`src/rtl/nat_pkg.sv`:
```
// -----------------------------------------------------------------------------
// nat_pkg
//   Shared types and default widths for the NAT lookup path.
//   TUPLE_W    : default lookup key width (5-tuple + pad)
//   CONN_W     : default connection-id / result width
//   port_id_t  : requester identity carried in the tag FIFO
//   arb_state_t: issue FSM states of hash_lookup_arbiter
// -----------------------------------------------------------------------------
package nat_pkg;

    localparam int TUPLE_W = 128;
    localparam int CONN_W  = 16;

    typedef enum logic {
        PORT_TX = 1'b0,
        PORT_RX = 1'b1
    } port_id_t;

    typedef enum logic {
        ARB_IDLE  = 1'b0,
        ARB_ISSUE = 1'b1
    } arb_state_t;

endpackage

```
`src/rtl/hash_lookup_arbiter_tag_fifo.sv`:
```
// -----------------------------------------------------------------------------
// hash_arb_tag_fifo
//   DEPTH x 1-bit synchronous FIFO holding the source port of every lookup in
//   flight in the engine. Push and pop may occur in the same cycle, including
//   when full. A pop while empty is ignored, and a push while full is accepted
//   only together with a pop.
// Ports
//   clk, reset        : clock, asynchronous active-low reset
//   push, push_data   : enqueue a port id
//   pop               : dequeue the head entry
//   rd_data           : head entry (valid while !empty)
//   full, empty, count: occupancy status
// -----------------------------------------------------------------------------
module hash_arb_tag_fifo #(
    parameter int DEPTH = 4
) (
    input  logic                     clk,
    input  logic                     reset,
    input  logic                     push,
    input  nat_pkg::port_id_t        push_data,
    input  logic                     pop,
    output nat_pkg::port_id_t        rd_data,
    output logic                     full,
    output logic                     empty,
    output logic [$clog2(DEPTH):0]   count
);
    import nat_pkg::*;

    localparam int AW = $clog2(DEPTH);
    localparam logic [AW:0] FULL_CNT = (AW+1)'(DEPTH);

    port_id_t        mem [DEPTH];
    logic [AW-1:0]   wr_ptr;
    logic [AW-1:0]   rd_ptr;
    logic            do_push;
    logic            do_pop;

    assign full    = (count == FULL_CNT);
    assign empty   = (count == '0);
    assign do_pop  = pop && !empty;
    assign do_push = push && (!full || do_pop);
    assign rd_data = mem[rd_ptr];

    always_ff @(posedge clk or negedge reset) begin
        if (!reset) begin
            wr_ptr <= '0;
            rd_ptr <= '0;
            count  <= '0;
        end else begin
            if (do_push) wr_ptr <= wr_ptr + 1'b1;
            if (do_pop)  rd_ptr <= rd_ptr + 1'b1;
            if (do_push && !do_pop)      count <= count + 1'b1;
            else if (!do_push && do_pop) count <= count - 1'b1;
        end
    end

    // Storage carries no reset; occupancy alone decides what is valid.
    always_ff @(posedge clk) begin
        if (do_push) mem[wr_ptr] <= push_data;
    end

endmodule

```
`src/rtl/hash_lookup_arbiter.sv`:
```
// -----------------------------------------------------------------------------
// hash_lookup_arbiter
//   Shares one hash/connection-table lookup engine between the NAT tx (port 0)
//   and rx (port 1) packet processors. Each requester's one-cycle tuple pulse
//   is captured in a pending register, pending requests are granted
//   round-robin, and every issued lookup is tagged with its source so the
//   in-order engine responses can be steered back as one-cycle conn pulses.
// Ports
//   clk, reset                  : clock, asynchronous active-low reset
//   tuple_data_x/tuple_valid_x  : request key + pulse from requester x
//   conn_data_x/conn_valid_x    : result + pulse to requester x
//   eng_tuple/eng_valid/eng_ready : request channel to the engine
//   eng_conn/eng_resp_valid     : in-order result channel from the engine
//   ovf[1:0]                    : sticky, request dropped on port x
//   orphan                      : sticky, response arrived with no tag
// Optional build macro HASH_ARB_STATS_EN adds grant_cnt_0/1, stall_cnt and
// inflight observation outputs.
// -----------------------------------------------------------------------------
module hash_lookup_arbiter #(
    parameter int TUPLE_W = nat_pkg::TUPLE_W,
    parameter int CONN_W  = nat_pkg::CONN_W,
    parameter int MAX_OUT = 4
) (
    input  logic                 clk,
    input  logic                 reset,
    input  logic [TUPLE_W-1:0]   tuple_data_0,
    input  logic                 tuple_valid_0,
    output logic [CONN_W-1:0]    conn_data_0,
    output logic                 conn_valid_0,
    input  logic [TUPLE_W-1:0]   tuple_data_1,
    input  logic                 tuple_valid_1,
    output logic [CONN_W-1:0]    conn_data_1,
    output logic                 conn_valid_1,
    output logic [TUPLE_W-1:0]   eng_tuple,
    output logic                 eng_valid,
    input  logic                 eng_ready,
    input  logic [CONN_W-1:0]    eng_conn,
    input  logic                 eng_resp_valid,
    output logic [1:0]           ovf,
    output logic                 orphan
`ifdef HASH_ARB_STATS_EN
    ,
    output logic [31:0]              grant_cnt_0,
    output logic [31:0]              grant_cnt_1,
    output logic [31:0]              stall_cnt,
    output logic [$clog2(MAX_OUT):0] inflight
`endif
);
    import nat_pkg::*;

    localparam int CNT_W = $clog2(MAX_OUT) + 1;

    arb_state_t          state, state_nxt;
    port_id_t            cur_port;
    port_id_t            last_grant;
    port_id_t            sel;
    logic                load;

    logic [TUPLE_W-1:0]  pend_data_0, pend_data_1;
    logic                pend_vld_0,  pend_vld_1;

    logic                hs;
    logic                clr_0, clr_1;

    port_id_t            tag_head;
    logic                tag_full, tag_empty;
    logic [CNT_W-1:0]    tag_count;
    logic                pop_eff;
    logic                room_after_hs;

    assign hs      = eng_valid && eng_ready;
    assign clr_0   = hs && (cur_port == PORT_TX);
    assign clr_1   = hs && (cur_port == PORT_RX);
    assign pop_eff = eng_resp_valid && !tag_empty;

    // Occupancy once this cycle's handshake push and response pop land.
    assign room_after_hs = (int'(tag_count) + 1 - int'(pop_eff)) < MAX_OUT;

    hash_arb_tag_fifo #(.DEPTH(MAX_OUT)) u_tag_fifo (
        .clk       (clk),
        .reset     (reset),
        .push      (hs),
        .push_data (cur_port),
        .pop       (eng_resp_valid),
        .rd_data   (tag_head),
        .full      (tag_full),
        .empty     (tag_empty),
        .count     (tag_count)
    );

    // ---- capture stage: one pending slot per requester ----
    // A pulse arriving while the slot is still occupied is lost unless the
    // slot is being handed to the engine on the same edge.
    always_ff @(posedge clk or negedge reset) begin
        if (!reset) begin
            pend_vld_0 <= 1'b0;
            pend_vld_1 <= 1'b0;
            ovf        <= 2'b00;
        end else begin
            if (tuple_valid_0) begin
                if (pend_vld_0 && !clr_0) ovf[0] <= 1'b1;
                else                      pend_vld_0 <= 1'b1;
            end else if (clr_0) begin
                pend_vld_0 <= 1'b0;
            end

            if (tuple_valid_1) begin
                if (pend_vld_1 && !clr_1) ovf[1] <= 1'b1;
                else                      pend_vld_1 <= 1'b1;
            end else if (clr_1) begin
                pend_vld_1 <= 1'b0;
            end
        end
    end

    always_ff @(posedge clk) begin
        if (tuple_valid_0 && !(pend_vld_0 && !clr_0)) pend_data_0 <= tuple_data_0;
        if (tuple_valid_1 && !(pend_vld_1 && !clr_1)) pend_data_1 <= tuple_data_1;
    end

    // ---- issue stage: round-robin select and engine request register ----
    always_ff @(posedge clk or negedge reset) begin
        if (!reset) state <= ARB_IDLE;
        else        state <= state_nxt;
    end

    always_comb begin
        state_nxt = state;
        load      = 1'b0;
        sel       = PORT_TX;
        case (state)
            ARB_IDLE: begin
                if ((pend_vld_0 || pend_vld_1) && !tag_full) begin
                    state_nxt = ARB_ISSUE;
                    load      = 1'b1;
                    if (pend_vld_0 && pend_vld_1)
                        sel = (last_grant == PORT_TX) ? PORT_RX : PORT_TX;
                    else if (pend_vld_1)
                        sel = PORT_RX;
                    else
                        sel = PORT_TX;
                end
            end
            ARB_ISSUE: begin
                if (hs) begin
                    // Back-to-back issue only ever goes to the other port,
                    // which is also the round-robin winner after this grant.
                    if (cur_port == PORT_TX && pend_vld_1 && room_after_hs) begin
                        load = 1'b1;
                        sel  = PORT_RX;
                    end else if (cur_port == PORT_RX && pend_vld_0 && room_after_hs) begin
                        load = 1'b1;
                        sel  = PORT_TX;
                    end else begin
                        state_nxt = ARB_IDLE;
                    end
                end
            end
            default: state_nxt = ARB_IDLE;
        endcase
    end

    always_ff @(posedge clk or negedge reset) begin
        if (!reset) begin
            eng_valid  <= 1'b0;
            eng_tuple  <= '0;
            cur_port   <= PORT_TX;
            last_grant <= PORT_RX;
        end else begin
            if (load) begin
                eng_valid <= 1'b1;
                eng_tuple <= (sel == PORT_TX) ? pend_data_0 : pend_data_1;
                cur_port  <= sel;
            end else if (hs) begin
                eng_valid <= 1'b0;
            end
            if (hs) last_grant <= cur_port;
        end
    end

    // ---- response stage: steer result to the tagged requester ----
    always_ff @(posedge clk or negedge reset) begin
        if (!reset) begin
            conn_valid_0 <= 1'b0;
            conn_valid_1 <= 1'b0;
            conn_data_0  <= '0;
            conn_data_1  <= '0;
            orphan       <= 1'b0;
        end else begin
            conn_valid_0 <= 1'b0;
            conn_valid_1 <= 1'b0;
            if (eng_resp_valid) begin
                if (tag_empty) begin
                    orphan <= 1'b1;
                end else if (tag_head == PORT_TX) begin
                    conn_valid_0 <= 1'b1;
                    conn_data_0  <= eng_conn;
                end else begin
                    conn_valid_1 <= 1'b1;
                    conn_data_1  <= eng_conn;
                end
            end
        end
    end

`ifdef HASH_ARB_STATS_EN
    always_ff @(posedge clk or negedge reset) begin
        if (!reset) begin
            grant_cnt_0 <= '0;
            grant_cnt_1 <= '0;
            stall_cnt   <= '0;
        end else begin
            if (clr_0) grant_cnt_0 <= grant_cnt_0 + 32'd1;
            if (clr_1) grant_cnt_1 <= grant_cnt_1 + 32'd1;
            if (eng_valid && !eng_ready) stall_cnt <= stall_cnt + 32'd1;
        end
    end

    assign inflight = tag_count;
`endif

endmodule

```
`config.mk`:
```
export PLATFORM = ihp-sg13g2
export DESIGN_NAME = hash_lookup_arbiter
export DESIGN_NICKNAME = d
export VERILOG_FILES = /design/src/rtl/nat_pkg.sv /design/src/rtl/hash_lookup_arbiter_tag_fifo.sv /design/src/rtl/hash_lookup_arbiter.sv
export SDC_FILE = /design/constraint.sdc
export NUM_CORES = 1
export LEC_CHECK = 0
export BUFFER_PORTS_ARGS = -buffer_cell sg13g2_buf_2
export CAP_MARGIN = 20
export CORE_MARGIN = 24
export CORE_UTILIZATION = 54
export CTS_CLUSTER_DIAMETER = 40
export DETAILED_ROUTE_END_ITERATION = 8
export PLACE_DENSITY_LB_ADDON = 0.3
export RECOVER_POWER = 100
export SLEW_MARGIN = 10
export SYNTH_ARGS = -nofsm -noshare
export SYNTH_HDL_FRONTEND = slang
export SYNTH_SLANG_ARGS = --single-unit
```
`constraint.sdc`:
```
create_clock -name clk -period 1.8 [get_ports clk]
set_input_delay 0.27 -clock clk [delete_from_list [all_inputs] [get_ports clk]]
set_output_delay 0.27 -clock clk [all_outputs]
set_load 0.05 [all_outputs]
```
==> summary.txt, run 1 <==
Outcome
  – Status: finished with violations
  – Failing checks: max-fanout violations

Place
  – Post-DP HPWL: 55.5 mm
  – # port buffers: 443
  – GP Congestion: 0.597
  – Post-Place Setup Slack: 119 ps

STA
  – Max-fanout violation count: 1
  – Peak Freq: 0.590 GHz
  – Fin. Hold Viols: 0
  – Final period util: 94.2%
  – Worst slew margin: 86.3%
  – Fin crit period: 1690 ps
  – Max-slew violations: 0
  – Worst-Margin Slew: 343 ps
  – Final worst slack: 105 ps
  – Setup violators final: 0
  – Final setup TNS: 0 ps
  – Final setup skew: 10.0 ps
  – RSZ-0062 raised after global routing: false

Synthesis
  – Seq/Total Area, Yosys: 62.7%
  – Post-Syn Area: 34200 um^2
  – Cell variety after synth: 26
  – Register bit total from synthesis: 438
  – YS warnings: 1
  – Primary FF master, synth: dfrbpq_1
  – Mapped Cells: 1127
  – Syn Area/Cell: 30.3 um^2

Critical path
  – R2r worst-path depth: 8
  – Worst endpoint required time: 2090 ps
  – Crit path DAT: 1980 ps
  – R2R setup slack: 240 ps
  – Crit-path max FO: 8
  – Worst setup path class: in2reg
  – Worst r2r src: eng_valid
  – Startpoint types: input port
  – Reg-to-Reg End: eng_tuple[20]
  – Critical path capture point type: flop

Floorplan
  – Die height: 300 um
  – Top-level I/O count: 444
  – # Taps: 0
  – Die width: 300 um
  – Area of the die: 89800 um^2
  – Core Region: 61800 um^2
  – FP Rows: 65
  – Starting Density: 55.3%

Global routing
  – Gr usage total: 10.2%
  – Global-route wire length before repair: 102 mm
  – Vias in the first global route: 12749
  – Largest net degree at the start of global routing: 17
  – Total congestion overflow: 0
  – Initial antenna violation count: 0

Drt
  – DR vias/cell: 5.38
  – Final wirelength: 71.0 mm
  – Post-route ant nets: 0
  – Remaining DRCs: 0
  – Vias: 11235
  – Drt wl/cell: 34.0 um
  – Iter 0 DRT Violations: 424
  – TritonRoute pass-1 iters: 4

Layout
  – Commonest non-fill, non-tap cell in the layout: mux2_1
  – Nets: 2295
  – Layout Utilization: 73.2%
  – Layout cell share with drive strength beyond 1: 22.8%
  – Most frequent cells in the layout: mux2_1 (548), dfrbpq_1 (438), buf_2 (287)
  – ANT cells: 0
  – Area Growth Syn to Fin: 32.3%

Worst hold path
  – Hold_sp: tuple_valid_0
  – Hold EP: pend_vld_0
  – Hold Path Class: in2reg
  – Hold path depth: 2

Power
  – VDD IR max: 12700 uV
  – Final Power: 49.9 mW
  – P per Cell Area: 1100 nW/um^2
  – Pleak: 1470 nW

CTS
  – Max Buffers Root-to-Sink: 3
  – Root Buffer: buf_8
  – Worst-path clk slew: 20 ps
  – Postcts setup bufs: 0
  – Worst skew pair latency: 410 ps
  – CTS Buf Count: 101
  – CTS Sinks: 438
  – H-tree depth: 4
  – CTS tree: done

Job
  – Max Cap Viol: 0
per-layer routing:
metal,global-route usage (%),vias up,routed length (um)
Metal1,-,5995,-
Metal2,24.6,5160,38000
Metal3,16.7,80,32500
Metal4,0.0668,0,500
Metal5,0,-,0
logic make-up (layout without fill, tap and decap cells):
logic type             after synthesis  in the layout  share of synthesized area [%]
other                                1            260                         0.0212
XOR/XNOR                             4              4                          0.170
AND/OR/NAND/NOR                     39             39                           1.06
flip-flops                         438            438                           62.7
multiplexers                       549            549                           29.2
buffers and inverters               77            781                           6.27
AO/OA/AOI/OAI                       19             19                          0.557
metrics by stage:
step	instances	area (um^2)	hold slack [ps]
2_1_floorplan	1386	36100	268
3_3_place_gp	1907	39500	288
6_report	2090	45300	47.9
3_5_place_dp	1907	39500	289
5_1_grt	2090	45300	1.27
4_1_cts	2084	45600	0.486
registers in the layout (all words and copies together), names as in the netlist, 2 cells and up:
| signal | cells |
|---|---|
| eng_tuple | 128 |
| pend_data_0 | 128 |
| pend_data_1 | 128 |
| conn_data_0 | 16 |
| conn_data_1 | 16 |
| u_tag_fifo.mem | 4 |
| u_tag_fifo.count | 3 |
| ovf | 2 |
| u_tag_fifo.rd_ptr | 2 |
| u_tag_fifo.wr_ptr | 2 |
final cells by class:
cell class | count | area (um^2)
Timing Repair Buffer | 598 | 5190
Fill cell | 2410 | 16500
Clock inverter | 39 | 292
Sequential cell | 438 | 21500
Clock buffer | 137 | 5800
Multi-Input combinational cell | 611 | 10600
Tie cell | 260 | 1890
Inverter | 7 | 38.1
repair_timing:
item	CTS	global route
gates resized for setup	0	0
hold endpoints to repair	1	6
hold buffers	1	6
power breakdown:
part / switching, mW / internal, mW / total (mW)
Combinational: 6.78 / 6.93 / 13.7
Clock: 3.88 / 10.4 / 14.2
Sequential: 1.85 / 20.1 / 21.9
worst max-delay path: stages:
cell and delay [ps]:
dlygate4sd3_1 370, buf_1 110, and2_2 160, nand4_1 160
o21ai_1 80, nand2b_1 150, buf_8 120, buf_4 120
buf_1 220, mux2_1 220
Yosys cell counts, types with 5 or more instances:
library cell  count  share of area [%]
a21o_1            5               0.19
a21oi_1           5               0.13
buf_16           25                3.3
buf_4             5               0.21
buf_8            37                2.6
dfrbpq_1        438                 63
inv_1             7               0.11
mux2_1          548                 29
nand2_1           5               0.11
nand2b_1          7               0.19
nand3_1           6               0.16
o21ai_1           9               0.24
worst max path at each step:
stage              start  depth (start not counted)        endpoint  slack (ps)
2_1_floorplan  eng_valid                          9  eng_tuple[100]         350
3_3_place_gp   eng_ready                          9   eng_tuple[88]         190
3_5_place_dp   eng_ready                          9   eng_tuple[88]         120
4_1_cts        eng_ready                         10   eng_tuple[66]         130
5_1_grt        eng_ready                         10   eng_tuple[66]          30
6_report       eng_ready                         10   eng_tuple[20]         110
(Power assumes the default switching activity.)
==> inputs of run 2 (changes only) <==
--- a/config.mk
+++ b/config.mk
@@ -7,6 +7,7 @@
 export LEC_CHECK = 0
 export BUFFER_PORTS_ARGS = -buffer_cell sg13g2_buf_2
 export CAP_MARGIN = 20
+export CORE_ASPECT_RATIO = 0.6
 export CORE_MARGIN = 24
 export CORE_UTILIZATION = 54
 export CTS_CLUSTER_DIAMETER = 40
==> summary.txt, run 2 (same netlist as run 1, synthesis figures left out) <==
Place
  – Post-DP HPWL: 55.8 mm
  – # port buffers: 443
  – Post-Place Setup Slack: 51.5 ps
  – GP Congestion: 0.552

STA
  – Worst slew margin: 87.5%
  – Peak Freq: 0.605 GHz
  – Setup violators final: 0
  – RSZ-0062 raised after global routing: false
  – Final setup skew: 8.52 ps
  – Max-fanout violation count: 1
  – Max-slew violations: 0
  – Fin crit period: 1650 ps
  – Fin. Hold Viols: 0
  – Final setup TNS: 0 ps
  – Final period util: 91.9%
  – Worst-Margin Slew: 312 ps
  – Final worst slack: 146 ps

Power
  – Pleak: 1520 nW
  – Final Power: 45.4 mW
  – VDD IR max: 25500 uV
  – P per Cell Area: 1060 nW/um^2

Worst hold path
  – Hold path depth: 2
  – Hold EP: eng_valid
  – Hold_sp: eng_ready
  – Hold Path Class: in2reg

Drt
  – Iter 0 DRT Violations: 522
  – TritonRoute pass-1 iters: 4
  – Post-route ant nets: 0
  – Drt wl/cell: 34.9 um
  – DR vias/cell: 5.53
  – Final wirelength: 69.9 mm
  – Remaining DRCs: 0
  – Vias: 11078

Floorplan
  – Die height: 243 um
  – Area of the die: 90600 um^2
  – Core Region: 61300 um^2
  – Starting Density: 55.8%
  – Top-level I/O count: 444
  – FP Rows: 50
  – Die width: 373 um
  – # Taps: 0

Global routing
  – Initial antenna violation count: 0
  – Largest net degree at the start of global routing: 17
  – Global-route wire length before repair: 101 mm
  – Gr usage total: 9.87%
  – Vias in the first global route: 12493
  – Total congestion overflow: 0

CTS
  – Worst skew pair latency: 310 ps
  – CTS Sinks: 438
  – Max Buffers Root-to-Sink: 3
  – H-tree depth: 4
  – CTS tree: done
  – Post-cts resize count: 0
  – Postcts setup bufs: 0
  – Worst-path clk slew: 20 ps
  – Hold buffers post-CTS: 0
  – CTS Buf Count: 80
  – Root Buffer: buf_16

Critical path
  – R2R setup slack: 150 ps
  – Worst endpoint required time: 1990 ps
  – Crit-path cells: and2_2 -> nand4_1 -> o21ai_1 -> buf_4 -> buf_1 -> buf_8 -> mux2_1 -> mux2_1
  – Critical path capture point type: flop
  – Worst setup path class: reg2reg
  – Worst r2r src: eng_valid
  – Crit-path slowest cell: buf_4
  – Critical Path Max Stage Delay: 210 ps
  – Crit-path max FO: 8
  – Reg-to-Reg End: eng_tuple[87]
  – R2r worst-path depth: 8
  – Startpoint types: flop
  – Crit path DAT: 1840 ps
  – Most frequent CP cell: mux2_1

Job
  – Max Cap Viol: 0

Layout
  – Most frequent cells in the layout: mux2_1 (548), dfrbpq_1 (438), buf_2 (287)
  – Area Growth Syn to Fin: 25.4%
  – ANT cells: 0
  – Commonest non-fill, non-tap cell in the layout: mux2_1
  – Largest regs: eng_tuple x128, pend_data_0 x128, pend_data_1 x128
  – Layout cell share with drive strength beyond 1: 20.2%
  – Nets: 2254

Outcome
  – Failing checks: max-fanout violations
  – Status: finished with violations
## run 2: changes by cell type in the layout (fill, tap and decap cells not counted), sizes merged
cell         previous run  this run
buf                   728       664
inv                    46        31
dlygate4sd3             7         0
## run 2: worst max path at each step
| stage | startpoint | end | slack (ps) | depth (start not counted) |
|---|---|---|---|---|
| 2_1_floorplan | eng_valid | eng_tuple[100] | 350 | 9 |
| 3_3_place_gp | eng_ready | eng_tuple[56] | 130 | 9 |
| 3_5_place_dp | eng_ready | eng_tuple[65] | 50 | 9 |
| 4_1_cts | eng_valid | eng_tuple[65] | 190 | 8 |
| 5_1_grt | eng_valid | eng_tuple[87] | 60 | 8 |
| 6_report | eng_valid | eng_tuple[87] | 150 | 8 |
## run 2: worst max-delay path, delay by kind of cell (launching register included)
family	cells	cell delay (ps)
simple gates	2	340
flops	1	200
compound gates	1	150
buf+inv	3	550
mux	2	280
## run 2: power breakdown
part	total (mW)	switching (mW)	internal (mW)
Combinational	13.6	6.78	6.83
Clock	9.96	3.16	6.80
Sequential	21.8	1.75	20.1
## run 2: per-stage QoR
step | instances | util, % | hold WS [ps] | instance area, um^2
finish | 2004 | 69.9 | 119 | 42900
global route | 2004 | 69.9 | 88.9 | 42900
CTS | 2004 | 70.6 | 71.9 | 43300
detailed placement | 1894 | 64.2 | 275 | 39400
global placement | 1894 | 64.2 | 273 | 39400
floorplan | 1386 | - | 268 | 36100
## run 2: layer usage
metal,vias to the layer above,wire length (um),GRT usage [%]
Metal1,5853,-,-
Metal4,2,868,0.0849
Metal3,99,29400,15.4
Metal5,-,2,0
Metal2,5124,39600,25.0
## run 2: layout make-up
| class | count | area, um^2 |
|---|---|---|
| fillers | 2573 | 18400 |
| multi-input cells | 611 | 10600 |
| clock buffers | 86 | 3790 |
| clock inverters | 24 | 167 |
| inverters | 7 | 38.1 |
| repair buffers | 578 | 4970 |
| tie cells | 260 | 1890 |
| flip-flops and latches | 438 | 21500 |
==> inputs of run 3 (changes only) <==
--- a/config.mk
+++ b/config.mk
@@ -9,7 +9,7 @@
 export CAP_MARGIN = 20
 export CORE_ASPECT_RATIO = 0.6
 export CORE_MARGIN = 24
-export CORE_UTILIZATION = 54
+export CORE_UTILIZATION = 49
 export CTS_CLUSTER_DIAMETER = 40
 export DETAILED_ROUTE_END_ITERATION = 8
 export PLACE_DENSITY_LB_ADDON = 0.3
==> constraint.sdc (replaced) <==
create_clock -name clk -period 1.5 [get_ports clk]
set_input_delay 0.225 -clock clk [delete_from_list [all_inputs] [get_ports clk]]
set_output_delay 0.225 -clock clk [all_outputs]
set_load 0.05 [all_outputs]
==> summary.txt, run 3 (same netlist as run 1, synthesis figures left out) <==
Outcome
  – Status: finished with violations
  – Failing checks: max-fanout violations

Power
  – Switching Fraction: 25.0%
  – VDD IR max: 20700 uV
  – P per Cell Area: 1290 nW/um^2
  – Sequential power share: 45.2%
  – Pint: 43.6 mW
  – Final Power: 58.1 mW
  – Clk pwr share: 24.2%
  – Net Switching: 14.5 mW
  – Pleak: 1880 nW
  – Combinational share of power: 30.6%

Floorplan
  – Area of the die: 98300 um^2
  – Top-level I/O count: 444
  – Starting Density: 50.1%
  – Core Region: 68300 um^2
  – Die height: 253 um
  – Die width: 389 um
  – # Taps: 0
  – FP Rows: 53

Global routing
  – Global-route wire length before repair: 101 mm
  – Total congestion overflow: 0
  – Initial antenna violation count: 0
  – Largest net degree at the start of global routing: 17
  – Vias in the first global route: 12577
  – Gr usage total: 9.00%

Layout
  – Largest regs: eng_tuple x128, pend_data_0 x128, pend_data_1 x128
  – Nets: 2278
  – Final Cell Area: 44900 um^2
  – Layout cell share with drive strength beyond 1: 32.1%
  – Area Growth Syn to Fin: 31.4%
  – ANT cells: 0
  – Most frequent cells in the layout: mux2_1 (548), buf_2 (467), dfrbpq_1 (435)
  – Commonest non-fill, non-tap cell in the layout: mux2_1

Drt
  – Remaining DRCs: 0
  – Iter 0 DRT Violations: 394
  – Drt wl/cell: 34.1 um
  – Final wirelength: 69.6 mm
  – TritonRoute pass-1 iters: 4
  – DR vias/cell: 5.39
  – Vias: 11015
  – Post-route ant nets: 0

CTS
  – Root Buffer: buf_16
  – H-tree depth: 4
  – Max Buffers Root-to-Sink: 3
  – Hold buffers post-CTS: 0
  – Worst skew pair latency: 320 ps
  – CTS tree: done
  – Worst-path clk slew: 20 ps
  – CTS Buf Count: 82
  – CTS Sinks: 438

Critical path
  – R2R setup slack: 60 ps
  – Worst path bufs/invs: 3
  – Crit-path cells: and2_2 -> nand4_1 -> o21ai_1 -> buf_2 -> buf_8 -> buf_4 -> mux2_1 -> mux2_1
  – Crit-path slowest cell: dfrbpq_1
  – Worst setup path class: reg2reg
  – Most frequent CP cell: mux2_1
  – Startpoint types: flop
  – Critical path capture point type: flop
  – Crit-path max FO: 8
  – Critical Path Max Stage Delay: 200 ps
  – Top delay family on crit path: buffers and inverters
  – Crit path DAT: 1640 ps
  – Worst endpoint required time: 1700 ps

STA
  – Peak Freq: 0.696 GHz
  – Setup violators final: 0
  – Max-slew violations: 0
  – Max-fanout violation count: 1
  – Fin crit period: 1440 ps
  – RSZ-0062 raised after global routing: true
  – Worst-Margin Slew: 266 ps
  – Worst slew margin: 89.4%
  – Final period util: 95.8%
  – Final setup TNS: 0 ps
  – Fin. Hold Viols: 0
  – Final setup skew: 14.0 ps

Place
  – GP Congestion: 0.553
  – Post-DP HPWL: 55.5 mm
  – # port buffers: 443
  – Post-place instance area: 40100 um^2

Job
  – Max Cap Viol: 0

Worst hold path
  – Hold Path Class: in2reg
==> run 3: cell types whose count changed in the layout (fill, tap and decap cells not counted), moves of 3 or more <==
cell	before	now
inv_1	19	16
buf_16	81	102
buf_2	287	467
buf_4	3	15
buf_1	274	71
dfrbpq_1	438	435
dfrbpq_2	0	3
buf_8	19	51
==> run 3: metal layers <==
metal | vias up | GRT usage, % | wire (um)
Metal1 | 5924 | - | -
Metal5 | - | 0 | 0
Metal3 | 65 | 14.3 | 29700
Metal2 | 5026 | 22.5 | 39500
Metal4 | 0 | 0 | 379
==> run 3: power by group through the flow <==
stage	sequential, mW	clock [mW]	combinational [mW]
6_report	26.2	14.0	17.8
5_1_grt	26.7	14.6	18.9
4_1_cts	26.3	14.1	17.8
3_5_place_dp	26.4	0	17.6
3_3_place_gp	26.2	0	17.4
2_1_floorplan	29.1	0	11.3
==> run 3: stage by stage <==
stage / hold slack, ps / setup WS (ps) / utilization (%) / std cells
6_report: 85.4 / 62.4 / 65.8 / 2043
5_1_grt: 25.5 / -10.4 / 65.8 / 2043
4_1_cts: 36.8 / 9.11 / 65.7 / 2038
3_5_place_dp: 276 / -74.7 / 58.7 / 1909
3_3_place_gp: 275 / -42.5 / 58.7 / 1908
2_1_floorplan: 268 / 46.4 / - / 1386
==> run 3: what timing repair did <==
| action | in CTS | in global routing |
|---|---|---|
| pin swaps | 2 | 3 |
| gates resized for setup | 3 | 19 |
| setup buffers | 2 | 5 |
| endpoints found under the setup margin | 18 | 87 |
| cloned | 0 | 0 |
==> run 3: final cells by class <==
type / count / area (um^2)
Tie cell: 260 / 1890
Timing Repair Buffer: 600 / 6170
Inverter: 7 / 38.1
Sequential cell: 438 / 21500
Fill cell: 3002 / 23300
Multi-Input combinational cell: 611 / 10600
Clock buffer: 106 / 4630
Clock inverter: 21 / 151
==> run 3: final timing paths <==
check / start / endpoint / depth (start not counted)
worst min register to register: orphan / orphan / 1
max in group asynchronous: reset / pend_vld_1 / 4
worst max register to register: eng_valid / eng_tuple[16] / 8
min in group asynchronous: reset / eng_tuple[67] / 2
worst min-delay path: eng_ready / eng_valid / 2
worst max-delay path: eng_valid / eng_tuple[16] / 8
